--- config.mk ---
export PLATFORM = ihp-sg13g2
export DESIGN_NAME = mips_multicycle_ctrl
export DESIGN_NICKNAME = d
export VERILOG_FILES = /design/src/rtl/mips_multicycle_ctrl.sv
export SDC_FILE = /design/constraint.sdc
export NUM_CORES = 1
export LEC_CHECK = 0
export BUFFER_PORTS_ARGS = -buffer_cell sg13g2_buf_2
export CAP_MARGIN = 20
export CELL_PAD_IN_SITES_DETAIL_PLACEMENT = 0
export CELL_PAD_IN_SITES_GLOBAL_PLACEMENT = 1
export CORE_AREA = 24 24 87 90
export DETAILED_ROUTE_END_ITERATION = 7
export DIE_AREA = 0 0 111 114
export GPL_TIMING_DRIVEN = 1
export PLACE_DENSITY_LB_ADDON = 0.1
export SLEW_MARGIN = 15
export SYNTH_ARGS = -nofsm -noshare
export SYNTH_HDL_FRONTEND = slang
export SYNTH_SLANG_ARGS = --single-unit
--- constraint.sdc ---
create_clock -name CLK -period 0.8 [get_ports CLK]
set_input_delay 0 -clock CLK [delete_from_list [all_inputs] [get_ports CLK]]
set_output_delay 0 -clock CLK [all_outputs]
set_load 0.005 [all_outputs]
--- src/rtl/mips_multicycle_ctrl.sv ---
// Main control FSM for the multicycle MIPS datapath. It steps each instruction through
// fetch, decode, execute, memory and write-back, and decodes every datapath control line
// from the current state.
module mips_multicycle_ctrl (
    input  logic       CLK,
    input  logic       RST,
    input  logic [5:0] Op,
    output logic       PCWrite,
    output logic       PCWriteCond,
    output logic       IorD,
    output logic       MemRead,
    output logic       MemWrite,
    output logic       IRWrite,
    output logic       MemtoReg,
    output logic       RegDst,
    output logic       RegWrite,
    output logic       ALUSrcA,
    output logic [1:0] ALUSrcB,
    output logic [1:0] ALUOp,
    output logic [1:0] PCSource,
    output logic       Illegal,
    output logic [3:0] State
);

    typedef enum logic [3:0] {
        StFetch  = 4'd0,
        StDecode = 4'd1,
        StMemAdr = 4'd2,
        StMemRd  = 4'd3,
        StMemWb  = 4'd4,
        StMemWr  = 4'd5,
        StExec   = 4'd6,
        StRwb    = 4'd7,
        StBranch = 4'd8,
        StJump   = 4'd9,
        StAddiEx = 4'd10,
        StAddiWb = 4'd11
    } state_e;

    localparam logic [5:0] OpRtype = 6'b000000;
    localparam logic [5:0] OpLw    = 6'b100011;
    localparam logic [5:0] OpSw    = 6'b101011;
    localparam logic [5:0] OpBeq   = 6'b000100;
    localparam logic [5:0] OpJ     = 6'b000010;
    localparam logic [5:0] OpAddi  = 6'b001000;

    state_e state_q, state_d;
    logic   illegal_q, illegal_d;

    // State and illegal-opcode pulse registers with synchronous reset.
    always_ff @(posedge CLK) begin
        if (RST) begin
            state_q   <= StFetch;
            illegal_q <= 1'b0;
        end else begin
            state_q   <= state_d;
            illegal_q <= illegal_d;
        end
    end

    // Next-state logic; Op is consulted only in DECODE and MEMADR.
    always_comb begin
        state_d   = StFetch;
        illegal_d = 1'b0;
        case (state_q)
            StFetch:  state_d = StDecode;
            StDecode: begin
                case (Op)
                    OpLw, OpSw: state_d = StMemAdr;
                    OpRtype:    state_d = StExec;
                    OpBeq:      state_d = StBranch;
                    OpJ:        state_d = StJump;
                    OpAddi:     state_d = StAddiEx;
                    default: begin
                        state_d   = StFetch;
                        illegal_d = 1'b1;
                    end
                endcase
            end
            StMemAdr: begin
                if (Op == OpLw) begin
                    state_d = StMemRd;
                end else if (Op == OpSw) begin
                    state_d = StMemWr;
                end else begin
                    // Op is no longer a memory opcode: drop the instruction.
                    state_d = StFetch;
                end
            end
            StMemRd:  state_d = StMemWb;
            StExec:   state_d = StRwb;
            StAddiEx: state_d = StAddiWb;
            // MEMWB, MEMWR, RWB, BRANCH, JUMP, ADDIWB and unused codes return to FETCH.
            default:  state_d = StFetch;
        endcase
    end

    // Moore output decode; every control line is held low while reset is asserted.
    always_comb begin
        PCWrite     = 1'b0;
        PCWriteCond = 1'b0;
        IorD        = 1'b0;
        MemRead     = 1'b0;
        MemWrite    = 1'b0;
        IRWrite     = 1'b0;
        MemtoReg    = 1'b0;
        RegDst      = 1'b0;
        RegWrite    = 1'b0;
        ALUSrcA     = 1'b0;
        ALUSrcB     = 2'b00;
        ALUOp       = 2'b00;
        PCSource    = 2'b00;
        if (!RST) begin
            case (state_q)
                StFetch: begin
                    MemRead = 1'b1;
                    IRWrite = 1'b1;
                    PCWrite = 1'b1;
                    ALUSrcB = 2'b01;
                end
                StDecode: ALUSrcB = 2'b11;
                StMemAdr, StAddiEx: begin
                    ALUSrcA = 1'b1;
                    ALUSrcB = 2'b10;
                end
                StMemRd: begin
                    MemRead = 1'b1;
                    IorD    = 1'b1;
                end
                StMemWb: begin
                    RegWrite = 1'b1;
                    MemtoReg = 1'b1;
                end
                StMemWr: begin
                    MemWrite = 1'b1;
                    IorD     = 1'b1;
                end
                StExec: begin
                    ALUSrcA = 1'b1;
                    ALUOp   = 2'b10;
                end
                StRwb: begin
                    RegWrite = 1'b1;
                    RegDst   = 1'b1;
                end
                StBranch: begin
                    ALUSrcA     = 1'b1;
                    ALUOp       = 2'b01;
                    PCWriteCond = 1'b1;
                    PCSource    = 2'b01;
                end
                StJump: begin
                    PCWrite  = 1'b1;
                    PCSource = 2'b10;
                end
                StAddiWb: RegWrite = 1'b1;
                default: ;
            endcase
        end
    end

    assign Illegal = illegal_q & ~RST;
    assign State   = state_q;

endmodule

==> impl_metrics.ini, run 1 <==
[outcome]
status = complete, but fails checks
failed_checks = negative setup slack

[clock_network]
insertion_delay_ps = 140
cts_max_path_buffers = 2
cts_root_buf = buf_2
htreeDepth = 1
cts_buffers = 3
hold_buffers = 0
clk_pin_slew_ps = 40
cts_sinks = 5
tritoncts = done

[power_and_ir_drop]
p_per_area_nw_per_um2 = 384
intPower_uw = 522
p_switching_uw = 151
p_leak_uw = 0.136
ir_worst_vdd_uv = 653
pwr-share-seq_pct = 52.5
pwr-share-comb_pct = 26.4
clockPowerShare_pct = 21.1
power.share.switching_pct = 22.4

[detailed_routing]
detail-route-antenna-nets = 0
via_per_inst = 5.04
drtPass1Iterations = 4
drc = 0
drt_iter0_drc = 37
totalWireLength_um = 3270
routedWlPerCell_um = 21.8
vias = 756

[floorplanning]
n_tap_cell = 0
core_area_sq_um = 3800
num_rows = 16
die_area_sq_um = 12700
fp.dieW_um = 111
die_height_um = 114
io_pins = 29
initial_core_util_pct = 27.7

[timing]
whs_ps = 114
worst_pin_slew_ps = 190
slew_viol_final = 0
setup_tns_ps = -680
layout_min_cycle_time_ps = 868
hold_viol = 0
rsz0062_at_grt = yes
fanout_violations = 0
fin_skew_ps = 2.45
fmax_mhz = 1150
relSlewSlack_pct = 92.4
setup_viol = 17
fin_crit_sh_pct = 109
fin_ws_ps = -68.4

[logic_synthesis]
synthTopCellsByCount = 14 x nor2_1, 7 x o21ai_1, 6 x nor3_1, 6 x nor4_1
seq_area_frac_synth_pct = 23.3
synth_largest_area_cell = dfrbpq_1
synth_cell_types = 24
yosysMostFrequentCell = nor2_1
syn_area_sq_um = 1050
synth_flop_cell = dfrbpq_1
ys_warn_count = 1
ys_ff_latch = 5
synthCells = 84
synthDominantCellAreaShare_pct = 23.3
avgSynthCellArea_sq_um = 12.5
ys_top_cells_by_area = dfrbpq_1 23%, nor2_1 9.7%, nor4_2 8.3%

[critical_path]
crit_chain = buf_2 > nor4_2 > nand4_1 > and2_1 > nor4_2
crit_path_max_fanout = 6
cpMaxStageDelayCell = dfrbpq_2
cpMostUsedCell = nor4_2
slowest_delay_ps = 210
cp.arrival_ps = 880
worstSetupEndpointType = flop
worstPathRequired_ps = 810
start_kind = flop
criticalPathCategory = flop to flop

[global_routing]
track_usage_pct = 3.55
grt_start_max_net_pins = 8
antenna_found_initial = 0
grt_pass1_wl_um = 4830
grt_pass1_vias = 773
grt.overflow.total = 0

[final_layout]
syn2layout_area_growth_pct = 66.6
drive_gt1_share_pct = 47.3
ff_latch_area_sq_um = 252
num-fill-cells = 257
final_area_sq_um = 1750
utilization_pct = 46.1
multiInputGateArea_sq_um = 737
antennaDiodeCount = 0
layout.nets = 159

[place]
port_buffers = 28
dp_hpwl_um = 2690
gp_congestion = 0.487
postPlaceCellArea_sq_um = 1430

[min_path]
hold_class = input pin to flop

[job]
maxCapViolCount = 0
[placed cells by master, fill, tap and decap left out]
master / netlist / routed
or2_1: 4 / 4
buf_2: 2 / 41
dfrbpq_1: 5 / 1
nor3_1: 6 / 3
nand2_1: 3 / 1
buf_1: 2 / 21
nand3b_1: 1 / 1
dfrbpq_2: 0 / 4
nand4_1: 1 / 1
a21oi_1: 5 / 5
nor4_1: 6 / 5
and2_1: 4 / 4
or4_1: 1 / 1
nor2_2: 0 / 7
tiehi: 1 / 5
nor2b_1: 3 / 3
nor4_2: 4 / 5
nor2_1: 14 / 7
o21ai_1: 7 / 7
nand3_1: 4 / 4
nor3_2: 0 / 3
inv_1: 5 / 3
xnor2_1: 1 / 1
nand2_2: 0 / 2
xor2_1: 2 / 2
inv_4: 0 / 1
nand2b_2: 1 / 1
buf_8: 1 / 3
inv_2: 0 / 2
buf_16: 1 / 2
[path summary, 6_finish.rpt]
path	from	endpoint	slack, ps	depth (start not counted)
min reg2reg	State[3]	State[3]	400	3
max reg2reg	State[3]	State[0]	-70	5
max	State[3]	State[0]	-70	5
min	Op[4]	State[3]	110	3
[kinds of logic after synthesis]
logic type	share of synthesized area [%]
XOR/XNOR	4.14
AND/OR/NAND/NOR	49.3
buffers and inverters	12.2
other	0.690
flip-flops	23.3
AO/OA/AOI/OAI	10.3
[state kept, by name, indices dropped and copies added (netlist names)]
name / cells
State: 4
illegal_q: 1
[what timing repair did]
action                                  in CTS  in global routing
resized for setup                           28                  8
pin swaps                                   11                 11
cloned                                       0                  0
setup buffers                                9                  3
endpoints found under the setup margin      21                 21
[stage by stage]
stage | setup WS (ps) | instances | power [uW]
finish | -68.4 | 150 | 673
global route | -134 | 150 | 709
CTS | -97.1 | 147 | 662
detailed placement | -60.7 | 134 | 497
global placement | -54.3 | 134 | 497
floorplan | -4.75 | 88 | 420
[area by class of cell]
type	count	share of cell area, %
repair buffers	64	37.6
flip-flops and latches	5	14.4
inverters	5	2.07
tie cells	5	2.07
multi-input cells	67	42.0
clock inverters	1	0.311
clock buffers	3	1.55
[metal layers]
layer	wire, um	GRT usage (%)	vias to the layer above
Metal1	-	-	422
Metal2	1830	9.22	321
Metal3	1360	5.48	13
Metal4	75	0	0
Metal5	0	0	-
[critical path, delay by kind of cell, from the launching register on]
| family | cells | cell delay [ps] |
|---|---|---|
| and+or+nand+nor | 4 | 450 |
| buffers and inverters | 1 | 90 |
| DFF | 1 | 210 |
[power groups by stage]
stage,logic (uW),clock network (uW),registers (uW)
after floorplan,67.0,0,353
final,178,142,353
after global placement,143,0,355
after detailed placement,142,0,355
after CTS,163,146,353
after global routing,197,159,353
(Power assumes the default switching activity.)
==> run 2: changes to the inputs <==
- clock period: 0.8 -> 1.1 ns (I/O delays scaled with it)
==> impl_metrics.ini, run 2 (same netlist as run 1, synthesis figures left out) <==
[detailed_routing]
totalWireLength_um = 2990
drtPass1Iterations = 4
routedWlPerCell_um = 25.2
drt_iter0_drc = 33
detail-route-antenna-nets = 0
drc = 0
via_per_inst = 5.53
vias = 658

[timing]
layout_min_cycle_time_ps = 990
relSlewSlack_pct = 90.5
hold_viol = 0
setup_viol = 0
fin_ws_ps = 110
fin_skew_ps = 2.13
setup_tns_ps = 0
fmax_mhz = 1010
fanout_violations = 0
slew_viol_final = 0
worst_pin_slew_ps = 238
rsz0062_at_grt = no
fin_crit_sh_pct = 90.0

[floorplanning]
fp.dieW_um = 111
io_pins = 29
n_tap_cell = 0
die_height_um = 114
num_rows = 16
initial_core_util_pct = 27.7
die_area_sq_um = 12700
core_area_sq_um = 3800

[global_routing]
grt_pass1_vias = 706
track_usage_pct = 3.32
grt_start_max_net_pins = 9
antenna_found_initial = 0
grt.overflow.total = 0
grt_pass1_wl_um = 4580

[clock_network]
htreeDepth = 1
cts_sinks = 5
cts_max_path_buffers = 2
clk_pin_slew_ps = 40
tritoncts = done
cts_buffers = 3
insertion_delay_ps = 140
cts_root_buf = buf_2

[min_path]
hold_class = input pin to flop

[final_layout]
final_cell_mix = 33 x buf_2, 13 x nor2_1, 7 x o21ai_1
drive_gt1_share_pct = 32.8
layout.nets = 128
largest_reg_flops = 4
layout_commonest_cell = buf_2
utilization_pct = 34.4
syn2layout_area_growth_pct = 24.5
antennaDiodeCount = 0

[critical_path]
crit_path_max_fanout = 6
cpMaxStageDelayCell = dfrbpq_1
worstSetupEndpointType = output port
cp.arrival_ps = 990
crit_chain = buf_1 > nand3b_1 > nor3_1 > buf_2
start_kind = flop
worstPathRequired_ps = 1100
criticalPathCategory = flop to output port
slowest_delay_ps = 250

[job]
maxCapViolCount = 0

[outcome]
status = completed

[power_and_ir_drop]
p_leak_uw = 0.154
p_per_area_nw_per_um2 = 339
ir_worst_vdd_uv = 1280

[place]
place_ws_ps = 183
dp_hpwl_um = 2550
port_buffers = 28
gp_congestion = 0.487
## run 2: cell count changes in the layout (fill, tap and decap cells not counted), sizes merged
cell and delta:
buf -31
## run 2: worst max-delay path: cells and delay by family (launching register included)
kind / cells / cell delay, ps
buffers and inverters: 2 / 290
AND/OR/NAND/NOR: 2 / 310
flip-flops: 1 / 250
## run 2: cell type report
cell class | count | area (sq um)
fillers | 292 | 2490
multi-input cells | 67 | 675
repair buffers | 33 | 294
flip-flops and latches | 5 | 245
tie cells | 5 | 36.3
clock buffers | 3 | 27.2
inverters | 5 | 27.2
clock inverters | 1 | 5.44
## run 2: through the flow
stage	hold WS (ps)	area (sq um)	std cells	total power, uW
6_report	108	1310	119	444
3_5_place_dp	243	1270	115	347
5_1_grt	112	1310	119	472
2_1_floorplan	25.0	1080	88	305
4_1_cts	108	1310	119	451
3_3_place_gp	246	1270	115	349
## run 2: per-layer routing
| metal | part of all wire (%) | vias up | routed length [um] | global-route usage [%] |
|---|---|---|---|---|
| Metal1 | - | 359 | - | - |
| Metal2 | 57 | 295 | 1690 | 8.25 |
| Metal3 | 43 | 4 | 1300 | 5.40 |
| Metal4 | 0.10 | 0 | 3 | 0 |
| Metal5 | 0 | - | 0 | 0 |
## run 2: power by group
| group | total, uW | internal [uW] | switching (uW) |
|---|---|---|---|
| clock | 101 | 56.2 | 44.9 |
| sequential | 256 | 252 | 3.28 |
| combinational | 87.5 | 38.8 | 48.7 |
| total | 444 | 347 | 96.8 |
## run 2: what timing repair did
| action | CTS | global route |
|---|---|---|
| setup endpoints to repair | 0 | 2 |
| gates resized for setup | 0 | 1 |
| setup buffers | 0 | 0 |
| hold buffers | 0 | 0 |
## run 2: worst paths after layout
path | startpoint | slack [ps] | end | depth (start not counted)
worst min-delay path | Op[4] | 110 | State[1] | 4
worst max register to register | State[1] | 160 | State[0] | 4
worst max-delay path | State[2] | 110 | MemtoReg | 4
worst min register to register | State[3] | 380 | State[3] | 2
